## config.mk

```make
export PLATFORM = asap7
export DESIGN_NAME = avalon_master_arbiter
export DESIGN_NICKNAME = d
export VERILOG_FILES = /design/src/rtl/avalon_arb_pkg.sv /design/src/rtl/avalon_master_arbiter_rr_arbiter_core.sv /design/src/rtl/avalon_master_arbiter.sv
export SDC_FILE = /design/constraint.sdc
export NUM_CORES = 1
export LEC_CHECK = 0
export BUFFER_PORTS_ARGS = -buffer_cell BUFx2_ASAP7_75t_R
export CORE_UTILIZATION = 34
export CORNER = TC
export CTS_CLUSTER_DIAMETER = 5
export DETAILED_ROUTE_END_ITERATION = 8
export GPL_ROUTABILITY_DRIVEN = 0
export PLACE_DENSITY_LB_ADDON = 0.3
export SLEW_MARGIN = 40
export SYNTH_ARGS = -nofsm -noshare
export SYNTH_HDL_FRONTEND = slang
export SYNTH_HIERARCHICAL = 1
export SYNTH_MINIMUM_KEEP_SIZE = 0
export SYNTH_SLANG_ARGS = --single-unit
```

## constraint.sdc

```tcl
# times in ps, capacitances in fF
create_clock -name clk -period 275 [get_ports clk]
set_input_delay 41.25 -clock clk [delete_from_list [all_inputs] [get_ports clk]]
set_output_delay 41.25 -clock clk [all_outputs]
set_load 1 [all_outputs]
```

## src/rtl/avalon_arb_pkg.sv

```systemverilog
// Shared types and the round-robin pick helper for the Avalon-MM initiator arbiter.
package avalon_arb_pkg;

  localparam int unsigned MAX_REQ = 8;
  localparam int unsigned MAX_IDW = $clog2(MAX_REQ);

  typedef enum logic {
    IDLE,
    GRANT
  } arb_state_t;

  // First set bit of req_vec at or after ptr, wrapping at num; returns ptr when none is set.
  function automatic int unsigned rr_pick(
    input logic [MAX_REQ-1:0] req_vec,
    input logic [MAX_IDW-1:0] ptr,
    input int unsigned        num
  );
    int unsigned idx;
    int unsigned pick;
    logic        found;
    pick  = 32'(ptr);
    found = 1'b0;
    for (int unsigned i = 0; i < MAX_REQ; i++) begin
      idx = 32'(ptr) + i;
      if (idx >= num) begin
        idx = idx - num;
      end
      if ((i < num) && !found && req_vec[idx[MAX_IDW-1:0]]) begin
        pick  = idx;
        found = 1'b1;
      end
    end
    return pick;
  endfunction

endpackage

```

## src/rtl/avalon_master_arbiter_rr_arbiter_core.sv

```systemverilog
// Combinational round-robin selector: next owner index from the active vector and pointer.
module rr_arbiter_core
  import avalon_arb_pkg::*;
#(
  parameter int unsigned NUM_REQ = 2,
  parameter int unsigned IDW     = 1
) (
  input  logic [NUM_REQ-1:0] active,
  input  logic [IDW-1:0]     rr_ptr,
  output logic [IDW-1:0]     pick,
  output logic               any_active
);

  logic [MAX_REQ-1:0] vec;
  logic [MAX_IDW-1:0] ptr_ext;

  always_comb begin
    vec                = '0;
    vec[NUM_REQ-1:0]   = active;
    ptr_ext            = '0;
    ptr_ext[IDW-1:0]   = rr_ptr;
    pick               = IDW'(rr_pick(vec, ptr_ext, NUM_REQ));
    any_active         = |active;
  end

endmodule

```

## src/rtl/avalon_master_arbiter.sv

```systemverilog
// Round-robin arbiter sharing one Avalon-MM initiator port among NUM_REQ requesters.
// Define ARB_LOCK_EN to let a requester keep the bus for up to LOCK_MAX back-to-back transfers.
module avalon_master_arbiter
  import avalon_arb_pkg::*;
#(
  parameter  int unsigned NUM_REQ  = 2,
  parameter  int unsigned AW       = 32,
  parameter  int unsigned DW       = 32,
  parameter  int unsigned LOCK_MAX = 4,
  localparam int unsigned IDW      = $clog2(NUM_REQ)
) (
  input  logic                  clk,
  input  logic                  reset_n,
  input  logic [NUM_REQ-1:0]    req_read,
  input  logic [NUM_REQ-1:0]    req_write,
  input  logic [NUM_REQ*AW-1:0] req_address,
  input  logic [NUM_REQ*DW-1:0] req_writedata,
  input  logic [NUM_REQ-1:0]    req_lock,
  output logic [NUM_REQ-1:0]    req_waitrequest,
  output logic [DW-1:0]         req_readdata,
  output logic                  avm_read,
  output logic                  avm_write,
  output logic [AW-1:0]         avm_address,
  output logic [DW-1:0]         avm_writedata,
  input  logic                  avm_waitrequest,
  input  logic [DW-1:0]         avm_readdata,
  output logic [IDW-1:0]        grant_id,
  output logic                  grant_valid
);

  arb_state_t           state, state_next;
  logic [IDW-1:0]       grant_next, rr_ptr, rr_ptr_next, pick, ptr_after;
  logic                 valid_next, any_active, done, release_now;
  logic [NUM_REQ-1:0]   active;
  logic [AW-1:0]        addr_arr [NUM_REQ];
  logic [DW-1:0]        data_arr [NUM_REQ];

`ifdef ARB_LOCK_EN
  localparam int unsigned LCW = $clog2(LOCK_MAX + 1);
  logic [LCW-1:0] lock_cnt, lock_cnt_next;
`else
  localparam int unsigned unused_lock_max = LOCK_MAX;
  logic unused_lock;
  assign unused_lock = ^req_lock;
`endif

  assign active = req_read | req_write;

  for (genvar g = 0; g < NUM_REQ; g++) begin : g_unpack
    assign addr_arr[g] = req_address[g*AW +: AW];
    assign data_arr[g] = req_writedata[g*DW +: DW];
  end

  rr_arbiter_core #(
    .NUM_REQ (NUM_REQ),
    .IDW     (IDW)
  ) u_core (
    .active     (active),
    .rr_ptr     (rr_ptr),
    .pick       (pick),
    .any_active (any_active)
  );

  assign ptr_after = (grant_id == IDW'(NUM_REQ - 1)) ? '0 : grant_id + IDW'(1);

  // Owner's strobes go straight to the slave; write wins over an illegal read+write.
  always_comb begin
    avm_read        = 1'b0;
    avm_write       = 1'b0;
    avm_address     = '0;
    avm_writedata   = '0;
    req_waitrequest = '1;
    req_readdata    = avm_readdata;
    if (state == GRANT) begin
      avm_write                 = req_write[grant_id];
      avm_read                  = req_read[grant_id] & ~req_write[grant_id];
      avm_address               = addr_arr[grant_id];
      avm_writedata             = data_arr[grant_id];
      req_waitrequest[grant_id] = avm_waitrequest;
    end
  end

  always_comb begin
    state_next  = state;
    grant_next  = grant_id;
    valid_next  = grant_valid;
    rr_ptr_next = rr_ptr;
    release_now = 1'b0;
    done        = (avm_read | avm_write) & ~avm_waitrequest;
`ifdef ARB_LOCK_EN
    lock_cnt_next = lock_cnt;
`endif
    case (state)
      IDLE: begin
        if (any_active) begin
          grant_next = pick;
          valid_next = 1'b1;
          state_next = GRANT;
        end
      end
      GRANT: begin
`ifdef ARB_LOCK_EN
        // A locked owner that drops its strobes parks the bus until its lock falls.
        if (done) begin
          if (req_lock[grant_id] && (lock_cnt < LCW'(LOCK_MAX - 1))) begin
            lock_cnt_next = lock_cnt + LCW'(1);
          end else begin
            release_now = 1'b1;
          end
        end else if (!(avm_read | avm_write) && !req_lock[grant_id]) begin
          release_now = 1'b1;
        end
`else
        release_now = done | ~(avm_read | avm_write);
`endif
        if (release_now) begin
          rr_ptr_next = ptr_after;
          valid_next  = 1'b0;
          state_next  = IDLE;
`ifdef ARB_LOCK_EN
          lock_cnt_next = '0;
`endif
        end
      end
      default: state_next = IDLE;
    endcase
  end

  always_ff @(posedge clk or negedge reset_n) begin
    if (!reset_n) begin
      state       <= IDLE;
      grant_id    <= '0;
      grant_valid <= 1'b0;
      rr_ptr      <= '0;
`ifdef ARB_LOCK_EN
      lock_cnt    <= '0;
`endif
    end else begin
      state       <= state_next;
      grant_id    <= grant_next;
      grant_valid <= valid_next;
      rr_ptr      <= rr_ptr_next;
`ifdef ARB_LOCK_EN
      lock_cnt    <= lock_cnt_next;
`endif
    end
  end

endmodule
```

==> metrics.md, run 1 <==
| Metric | Value |
|---|---|
| Die area | 112 um^2 |
| RSZ-0062 raised after global routing | yes |
| Clock Tree Buf Depth | 2 |
| Outcome | complete, but fails checks |
| Post-Syn Area | 25.0 um^2 |
| CP Depth | 5 |
| Peak Freq | 3.38 GHz |
| Sequential share of power | 5.0% |
| Via density | 5.68 |
| Final min period | 296 ps |
| Iteration-0 DRC Markers | 60 |
| Sequential fraction of the synthesis area | 6.07% |
| R2r endpoint | grant_valid$_DFFE_PN0P_ |
| Cells after Synth | 281 |
| Worst hold path type | input pin to asynchronous set/reset pin |
| FF-to-FF setup slack | 34 ps |
| CP required | 234 ps |
| Slew Limit Fails | 0 |
| Post-DRT Antenna Nets | 0 |
| Vias in the first global route | 2,885 |
| Placed cell area | 38.5 um^2 |
| Top FF cell, synth | DFFASRHQNx1 |
| Post-synth top area cell | AND2x2 |
| Register bit total from synthesis | 4 |
| Pleak | 37.9 nW |
| Final hold viol count | 0 |
| Int Pwr | 515 uW |
| CTS buffer count | 3 |
| Layout Nets | 622 |
| Root Driver | BUFx2 |
| Crit path launch type | flop |
| # port buffers | 204 |
| Post-route setup slack | -20.9 ps |
| Actual slew at the worst max-slew pin | 62.5 ps |
| Fin area | 40.6 um^2 |
| Die height | 10.6 um |
| First-pass GRT wire length | 1.28 mm |
| Max-cap violations | 0 |
| Largest net degree at the start of global routing | 41 |
| R2r startpoint | grant_id$_DFFE_PN0P_ |
| Worst slew margin relative to its limit | 80.5% |
| Pwr per Cell Area | 20,500 nW/um^2 |
| Total length of routed wires | 862 um |
| H-tree Lvls | 1 |
| Crit end category | output pin |
| CP Cell Sequence | BUFx10 > AND2x2 > AO21x1 > AND2x2 > BUFx2 |
| Buffer and inverter count on the worst path | 2 |
| Switch Pwr | 317 uW |
| GR Overflow Total | 0 |
| Crit path DAT | 255 ps |
| Layout Area Growth over Synthesis | 62.5% |
| Clock power share | 2.2% |
| Reg2Reg Depth | 6 |
| Largest cells by area after synthesis | AND2x2 46%, AO21x1 24%, BUFx2 15%, DFFASRHQNx1 6.1%, OR3x1 1.1% |
| Worst path top cell family by delay | flip-flops |
| Total Routing Usage GR | 8.63% |
| Worst Skew | 1.49 ps |
| Fill cells | 448 |
| Clock Latency Late Sink | 35 ps |
| IO Count | 271 |
| Yosys top cell area share | 45.9% |
| Crit path top cell by count | AND2x2 |
| Clk slew on worst S/H paths | 10 ps |
| Slowest CP cell | DFFASRHQNx1 |
| Initial Util | 35.0% |
| Synth cell count leaders | 131 x AND2x2, 69 x AO21x1, 52 x BUFx2 |
| Switch share | 38.1% |
| Min Hold Slack | 14.8 ps |
| CP max stage delay | 74 ps |
| Maximum fanout along the worst path | 40 |
| Ant. Diodes | 0 |
| Drc violations | 0 |
| DR vias | 2,912 |
| Top-count cell post-synth | AND2x2 |
| Yosys warning total | 33 |
| Final core occ | 56.9% |
| Clk sinks | 4 |
| Synth cell types | 20 |
| Average size of a mapped cell | 0.0889 um^2 |
| Drt pass-1 iters | 3 |
| Peak VDD IR | 5.84 mV |
| Core Box Area | 71.4 um^2 |
| Row count | 31 |
| Share of post-route cells with drive strength above 1 | 80.3% |
| Tcrit/Tclk final | 108% |
| Failing checks | negative setup slack |
| Crit. Startpoint | grant_id$_DFFE_PN0P_ |
| WL/cell | 1.68 um |
| Comb power frac | 92.8% |
| DPL Wire Length | 708 um |
| Fraction of registers with async set/reset | 100% |
| Kind of critical path | flop to output pin |
| Final Setup Violations | 65 |
| TritonCTS clock tree | done |
| Die W | 10.6 um |
[area by class of cell]
type                    count  area [um^2]  share of cell area [%]
multi-input cells         215         19.7                    48.5
repair buffers            218         16.8                    41.4
well taps                  62         1.81                    4.45
flip-flops and latches      4         1.52                    3.73
inverters                   7        0.350                   0.862
clock buffers               3        0.219                   0.539
tie cells                   4        0.175                   0.431
[stage by stage]
stage | worst slack [ps] | setup TNS (ps) | instances | total power, mW
2_1_floorplan | 39.6 | 0 | 284 | 0.561
3_3_place_gp | 23.2 | 0 | 502 | 0.756
3_5_place_dp | 22.7 | 0 | 502 | 0.759
4_1_cts | -7.45 | -228 | 506 | 0.787
5_1_grt | -18.7 | -955 | 513 | 0.873
6_report | -20.9 | -730 | 513 | 0.831
[kinds of logic (layout without fill, tap and decap cells)]
family / after synthesis / count (layout) / synth area share (%)
DFF: 4 / 4 / 6.07
AOI/OAI and AO/OA: 74 / 74 / 26.7
other: 1 / 4 / 0.175
and+or+nand+nor: 140 / 140 / 49.1
buffers and inverters: 61 / 228 / 17.4
adders and majority gates: 1 / 1 / 0.525
[flip-flops by register name, indices dropped and copies added (netlist names)]
signal,flops
state,1
rr_ptr,1
grant_id,1
grant_valid,1
[layout by cell type, fill, tap and decap left out, drive strengths merged, types with 2 or more instances in the layout]
| cell | n |
|---|---|
| AND2 | 131 |
| AND3 | 2 |
| AO21 | 69 |
| BUF | 221 |
| DFFASRHQN | 4 |
| INV | 7 |
| OR2 | 3 |
| OR3 | 3 |
| TIEHI | 4 |
[what timing repair did]
item | in CTS | in global routing
endpoints found under the hold margin | 4 | 0
resized for setup | 5 | 29
setup endpoints to repair | 65 | 66
setup buffers | 0 | 5
pin swaps | 0 | 11
cloned | 0 | 2
hold buffers | 1 | 0
[power groups by stage]
stage | clock (mW) | combinational [mW] | sequential [mW]
global placement | 0 | 0.715 | 0.0410
global route | 0.0195 | 0.811 | 0.0424
detailed placement | 0 | 0.718 | 0.0413
finish | 0.0182 | 0.772 | 0.0416
floorplan | 0 | 0.520 | 0.0413
CTS | 0.0183 | 0.727 | 0.0415
[worst max path at each step]
stage	to	slack [ps]
5_1_grt	avm_address[29]	-19
3_3_place_gp	avm_address[4]	23
4_1_cts	avm_writedata[15]	-7
2_1_floorplan	avm_address[1]	40
6_report	avm_address[16]	-21
3_5_place_dp	avm_address[4]	23
[per-layer routing]
| metal | GRT usage (%) | part of all wire [%] | wire [um] |
|---|---|---|---|
| M5 | 6.50 | 14 | 120 |
| M2 | 17.3 | 31 | 269 |
| M6 | 1.64 | 1.4 | 12 |
| M3 | 13.5 | 36 | 312 |
| M7 | 0 | 0 | 0 |
| M4 | 4.93 | 17 | 148 |
No activity file was read; power rests on OpenSTA's default activity.
==> inputs of run 2 (changes only) <==
Clock period 275 ps to 280 ps, I/O delays scaled along.
==> run 2 against run 1 <==
Net effect:
- the flow still finishes with violations (negative setup slack)
- critical endpoint is now avm_address[4]
- die area is the same
- largest power group unchanged
- sequential share of layout area grew 0.16 points
- clock-buffer cell count is the same
- design area shrank 4.1%
- global-route usage grew 0.19 points
- hold slack gained 1.2 ps
- clock skew shrank 0.41 ps
- utilization shrank 2.3 points
- clock power shrank 5%
- setup slack gained 18 ps
- non-clock buffer count shrank 7
- combinational power shrank 9.1%
==> metrics.md, run 2 (same netlist as run 1, synthesis figures left out) <==
| Metric | Value |
|---|---|
| Outcome | complete, but fails checks |
| Failing checks | negative setup slack |
| Final min period | 283 ps |
| Max-cap violations | 0 (unchanged) |
| Kind of critical path | flop to output pin |
| WL/cell | 1.66 um (-1.1%) |
| Crit end category | output pin |
| Total Routing Usage GR | 8.81% (+0.19 points) |
| Layout Area Growth over Synthesis | 55.9% |
| Iteration-0 DRC Markers | 45 (-25%) |
| TritonCTS clock tree | done |
| CP required | 238 ps (+4 ps) |
| Initial Util | 35.0% (unchanged) |
| Post-DRT Antenna Nets | 0 (unchanged) |
| IO Count | 271 (unchanged) |
| Drc violations | 0 (unchanged) |
| Crit. Startpoint | grant_id$_DFFE_PN0P_ |
| Largest net degree at the start of global routing | 44 (+7.3%) |
| DPL Wire Length | 714 um (+0.90%) |
| Ant. Diodes | 0 (unchanged) |
| Crit path DAT | 241 ps (-14 ps) |
| Total length of routed wires | 841 um (-2.4%) |
| First-pass GRT wire length | 1.31 mm (+2.7%) |
| Most common cell after layout, fill and taps aside | BUFx2 |
| Slew Limit Fails | 0 (unchanged) |
| RSZ-0062 raised after global routing | yes |
| Root Driver | BUFx2 |
| Tcrit/Tclk final | 101% |
| CTS buffer count | 3 (unchanged) |
| Final hold viol count | 0 (unchanged) |
| Worst slew margin relative to its limit | 74.7% (-5.8 points) |
| Drt pass-1 iters | 2 (-1) |
| Maximum fanout along the worst path | 37 (-7.5%) |
| DR vias | 2,932 (+0.69%) |
| Actual slew at the worst max-slew pin | 81.1 ps (+18.6 ps) |
| Die W | 10.6 um (unchanged) |
| Clock Latency Late Sink | 34 ps (about the same) |
| Vias in the first global route | 2,873 (-0.42%) |
| # port buffers | 204 (unchanged) |
| Row count | 31 (unchanged) |
| Sum Neg Setup Slack | -29.7 ps (+701 ps) |
| Clk slew on worst S/H paths | 9 ps (about the same) |
| GR Overflow Total | 0 (unchanged) |
| Die area | 112 um^2 (unchanged) |
| Clk sinks | 4 (unchanged) |
| Most frequent cells in the layout | 208 x BUFx2, 130 x AND2x2, 69 x AO21x1 |
| Setup bufs post-CTS | 0 (unchanged) |
| Core Box Area | 71.4 um^2 (unchanged) |
| Design Power | 760 uW (-8.6%) |
| H-tree Lvls | 1 (unchanged) |
| Peak Freq | 3.53 GHz |
| Share of post-route cells with drive strength above 1 | 80.0% (-0.31 points) |
| R2r startpoint | grant_id$_DFFE_PN0P_ |
| Layout Nets | 615 (-1.1%) |
| Worst hold path type | input pin to asynchronous set/reset pin |
| Peak VDD IR | 4.48 mV (-23%) |
| Via density | 5.79 (+2.1%) |
| Pwr per Cell Area | 19,500 nW/um^2 (-4.7%) |
| Die height | 10.6 um (unchanged) |
| Pleak | 35.2 nW (-6.9%) |
| Post-route setup slack | -3.12 ps (+17.8 ps) |
| Crit path launch type | flop |
| Clock Tree Buf Depth | 2 (unchanged) |
| Final Setup Violations | 25 (-62%) |
| Worst Skew | 1.08 ps (-0.412 ps) |
[run 2: per-layer routing]
layer	up-vias	wire length [um]	track usage (%)
M5	26	101	5.21
M1	1186	-	-
M3	258	305	14.4
M2	1312	279	18.6
M7	-	0	0
M4	146	141	4.64
M6	4	12	1.64
[run 2: area by class of cell]
type / instances / area, um^2
fill: 455 / 32.5
tap: 62 / 1.81
sequential: 4 / 1.52
inverter: 7 / 0.350
multi-input combinational: 215 / 19.1
clock buffer: 3 / 0.219
timing repair buffer: 211 / 15.8
tie: 4 / 0.175
[run 2: worst paths after layout]
kind	cells past startpoint	slack, ps	end
worst min register to register	1	65	rr_ptr$_DFFE_PN0P_
max in group asynchronous	2	249	rr_ptr$_DFFE_PN0P_
worst min-delay path	2	16	grant_valid$_DFFE_PN0P_
worst max register to register	4	63	grant_valid$_DFFE_PN0P_
min in group clk	3	45	rr_ptr$_DFFE_PN0P_
worst max-delay path	5	-3	avm_address[4]
[run 2: worst max-delay path: stages, from the launching register on]
cell and delay [ps]:
DFFASRHQNx1 72, BUFx10 41, AND2x2 27, AO21x1 23, AND2x2 20, BUFx2 19
[run 2: metrics by stage]
| step | area [um^2] | hold WS [ps] | setup WS [ps] | utilization, % | instances |
|---|---|---|---|---|---|
| floorplan | 25.1 | 20.8 | 43.8 | - | 284 |
| global placement | 38.5 | 37.4 | 24.3 | 53.9 | 502 |
| detailed placement | 38.5 | 37.7 | 25.0 | 53.9 | 502 |
| CTS | 38.9 | 15.5 | -2.66 | 54.5 | 506 |
| global route | 39.0 | 15.2 | -9.54 | 54.6 | 506 |
| finish | 39.0 | 16.0 | -3.12 | 54.6 | 506 |
[run 2: power by group]
group          switching (mW)  internal, mW
logic                   0.282         0.421
clock network         0.00649        0.0107
registers              0.0101        0.0306
total                   0.298         0.462
[run 2: repair_timing]
action / CTS / global route
endpoints found under the setup margin: 32 / 66
hold buffers: 1 / 0
endpoints found under the hold margin: 2 / 0
resized for setup: 4 / 1
==> inputs of run 3 (changes only) <==
Settings changed: SETUP_SLACK_MARGIN set to 5.0.
==> run 3 against run 2 <==
Net effect:
- the run now ends clean
- hold slack better by 0.30 ps
- global-route usage is 1.1 points higher
- utilization is 3.0 points higher
- flip-flop and latch count stayed put
- die area stayed put
- via count is 2.3% higher
- clock skew hardly changed
- largest cell class unchanged
==> metrics.md, run 3 (same netlist as run 1, synthesis figures left out) <==
| Metric | Value |
|---|---|
| Vias in the first global route | 2,984 (+3.9%) |
| Final hold viol count | 0 (unchanged) |
| CP Cell Sequence | BUFx6f > BUFx12f > AND2x2 > AO21x1 > AND2x2 > BUFx2 |
| Final core occ | 57.6% (+3.0 points) |
| Crit path launch type | flop |
| Root Driver | BUFx2 |
| Routed M2 length | 313 um (+12%) |
| Final Setup Violations | 0 (-100%) |
| Placed cell area | 38.5 um^2 (unchanged) |
| Crit end category | output pin |
| Worst hold path type | input pin to asynchronous set/reset pin |
| Comb power frac | 93.5% (+1.1 points) |
| Peak VDD IR | 4.88 mV (+8.9%) |
| Via density | 5.81 (+0.27%) |
| Switch share | 37.7% (-1.5 points) |
| Final std cells w/o fill | 516 (+2.0%) |
| Detail Route M4 WL | 150 um (+6.4%) |
| Maximum fanout along the worst path | 10 (-73%) |
| TritonCTS clock tree | done |
| Final min period | 279 ps (-3.83 ps) |
| RSZ-0062 raised after global routing | yes |
| Max-cap violations | 0 (unchanged) |
| Most frequent cells in the layout | 188 x BUFx2, 131 x AND2x2, 69 x AO21x1, 23 x BUFx3, 7 x BUFx6f |
| Clk sinks | 4 (unchanged) |
| Core Box Area | 71.4 um^2 (unchanged) |
| Tcrit/Tclk final | 99.7% (-1.4 points) |
| Largest net degree at the start of global routing | 39 (-11%) |
| GR Overflow Total | 0 (unchanged) |
| Die height | 10.6 um (unchanged) |
| Slew Limit Fails | 0 (unchanged) |
| Die area | 112 um^2 (unchanged) |
| Outcome | finished, final reports clean |
| CP max stage delay | 62 ps (-10 ps) |
| DR vias | 2,998 (+2.3%) |
| Initial Util | 35.0% (unchanged) |
| Sequential share of power | 4.5% (-0.8 points) |
| Placed Instances | 502 (unchanged) |
| Worst Skew | 1.04 ps (-0.0374 ps) |
| Clk slew on worst S/H paths | 9 ps (about the same) |
| CP required | 238 ps (about the same) |
| Layout Area Growth over Synthesis | 64.6% |
| Worst path top cell family by delay | buffers and inverters |
| Post-DRT Antenna Nets | 0 (unchanged) |
| Crit path top cell by count | AND2x2 |
| Fin area | 41.1 um^2 (+5.6%) |
| Worst slew margin relative to its limit | 74.5% (-0.13 points) |
| Row count | 31 (unchanged) |
| Drt pass-1 iters | 2 (unchanged) |
| Total length of routed wires | 926 um (+10%) |
| Clock power share | 2.0% (-0.3 points) |
| Iteration-0 DRC Markers | 31 (-31%) |
| Layout Nets | 625 (+1.6%) |
| Routed M3 length | 346 um (+13%) |
| Fill cells | 443 (-2.6%) |
| Die W | 10.6 um (unchanged) |
| Crit path DAT | 237 ps (-4 ps) |
| Switch Pwr | 325 uW (+9.0%) |
| Pleak | 39.1 nW (+11%) |
| H-tree Lvls | 1 (unchanged) |
| Ant. Diodes | 0 (unchanged) |
| Clock Latency Late Sink | 34 ps (about the same) |
| Int Pwr | 537 uW (+16%) |
| Pwr per Cell Area | 21,000 nW/um^2 (+7.5%) |
| Most common cell after layout, fill and taps aside | BUFx2 |
| # port buffers | 204 (unchanged) |
| WL/cell | 1.79 um (+8.0%) |
| Total Routing Usage GR | 9.90% (+1.1 points) |
| Actual slew at the worst max-slew pin | 81.5 ps (+0.423 ps) |
| IO Count | 271 (unchanged) |
| Kind of critical path | flop to output pin |
| Clock Tree Buf Depth | 2 (unchanged) |
| First-pass GRT wire length | 1.44 mm (+10%) |
| Drc violations | 0 (unchanged) |
| Share of post-route cells with drive strength above 1 | 80.4% (+0.44 points) |
| Slowest CP cell | DFFASRHQNx1 |
| CTS buffer count | 3 (unchanged) |
| Peak Freq | 3.58 GHz (+1.4%) |
| DPL Wire Length | 714 um (unchanged) |
| Buffer and inverter count on the worst path | 3 (+1) |
[run 3: power by group through the flow]
stage	Clock, mW	Sequential [mW]	Combinational, mW
after detailed placement	0	0.0406	0.703
final	0.0173	0.0392	0.806
after global placement	0	0.0402	0.700
after CTS	0.0176	0.0393	0.806
after floorplan	0	0.0406	0.511
after global routing	0.0185	0.0402	0.847
[run 3: final timing paths]
path	from	end	slack, ps	cells past startpoint
hold reg to reg	rr_ptr$_DFFE_PN0P_	rr_ptr$_DFFE_PN0P_	65	1
setup / recovery	grant_id$_DFFE_PN0P_	avm_address[4]	0.7	6
hold / removal	reset_n	grant_valid$_DFFE_PN0P_	16	2
setup reg to reg	grant_id$_DFFE_PN0P_	grant_valid$_DFFE_PN0P_	62	5
min in group clk	avm_waitrequest	rr_ptr$_DFFE_PN0P_	45	3
max in group asynchronous	reset_n	rr_ptr$_DFFE_PN0P_	249	2
[run 3: per-stage QoR]
| stage | hold slack (ps) | setup WS [ps] | power [mW] | setup TNS (ps) |
|---|---|---|---|---|
| finish | 16.3 | 0.707 | 0.863 | 0 |
| global route | 15.2 | -6.73 | 0.906 | -188 |
| CTS | 15.5 | 0.631 | 0.863 | 0 |
| detailed placement | 37.7 | 25.0 | 0.744 | 0 |
| global placement | 37.4 | 24.3 | 0.740 | 0 |
| floorplan | 20.8 | 43.8 | 0.551 | 0 |
[run 3: layout make-up]
type | instances | area (um^2) | share of cell area [%]
clock buffer | 3 | 0.219 | 0.532
inverter | 7 | 0.394 | 0.957
multi-input combinational | 215 | 19.1 | 46.4
sequential | 4 | 1.52 | 3.69
tie | 4 | 0.175 | 0.425
tap | 62 | 1.81 | 4.40
timing repair buffer | 221 | 17.9 | 43.6
[run 3: repair_timing]
action,CTS,global route
setup buffers,2,0
resized for setup,37,13
cloned,8,0
endpoints found under the setup margin,65,66
hold buffers,1,0
endpoints found under the hold margin,2,0
[run 3: routing by layer]
layer  vias up  global-route usage [%]
M6           4                    1.64
M5          28                    5.51
M3         270                    16.7
M1        1206                       -
M7           -                       0
M2        1346                    21.1
M4         144                    4.75
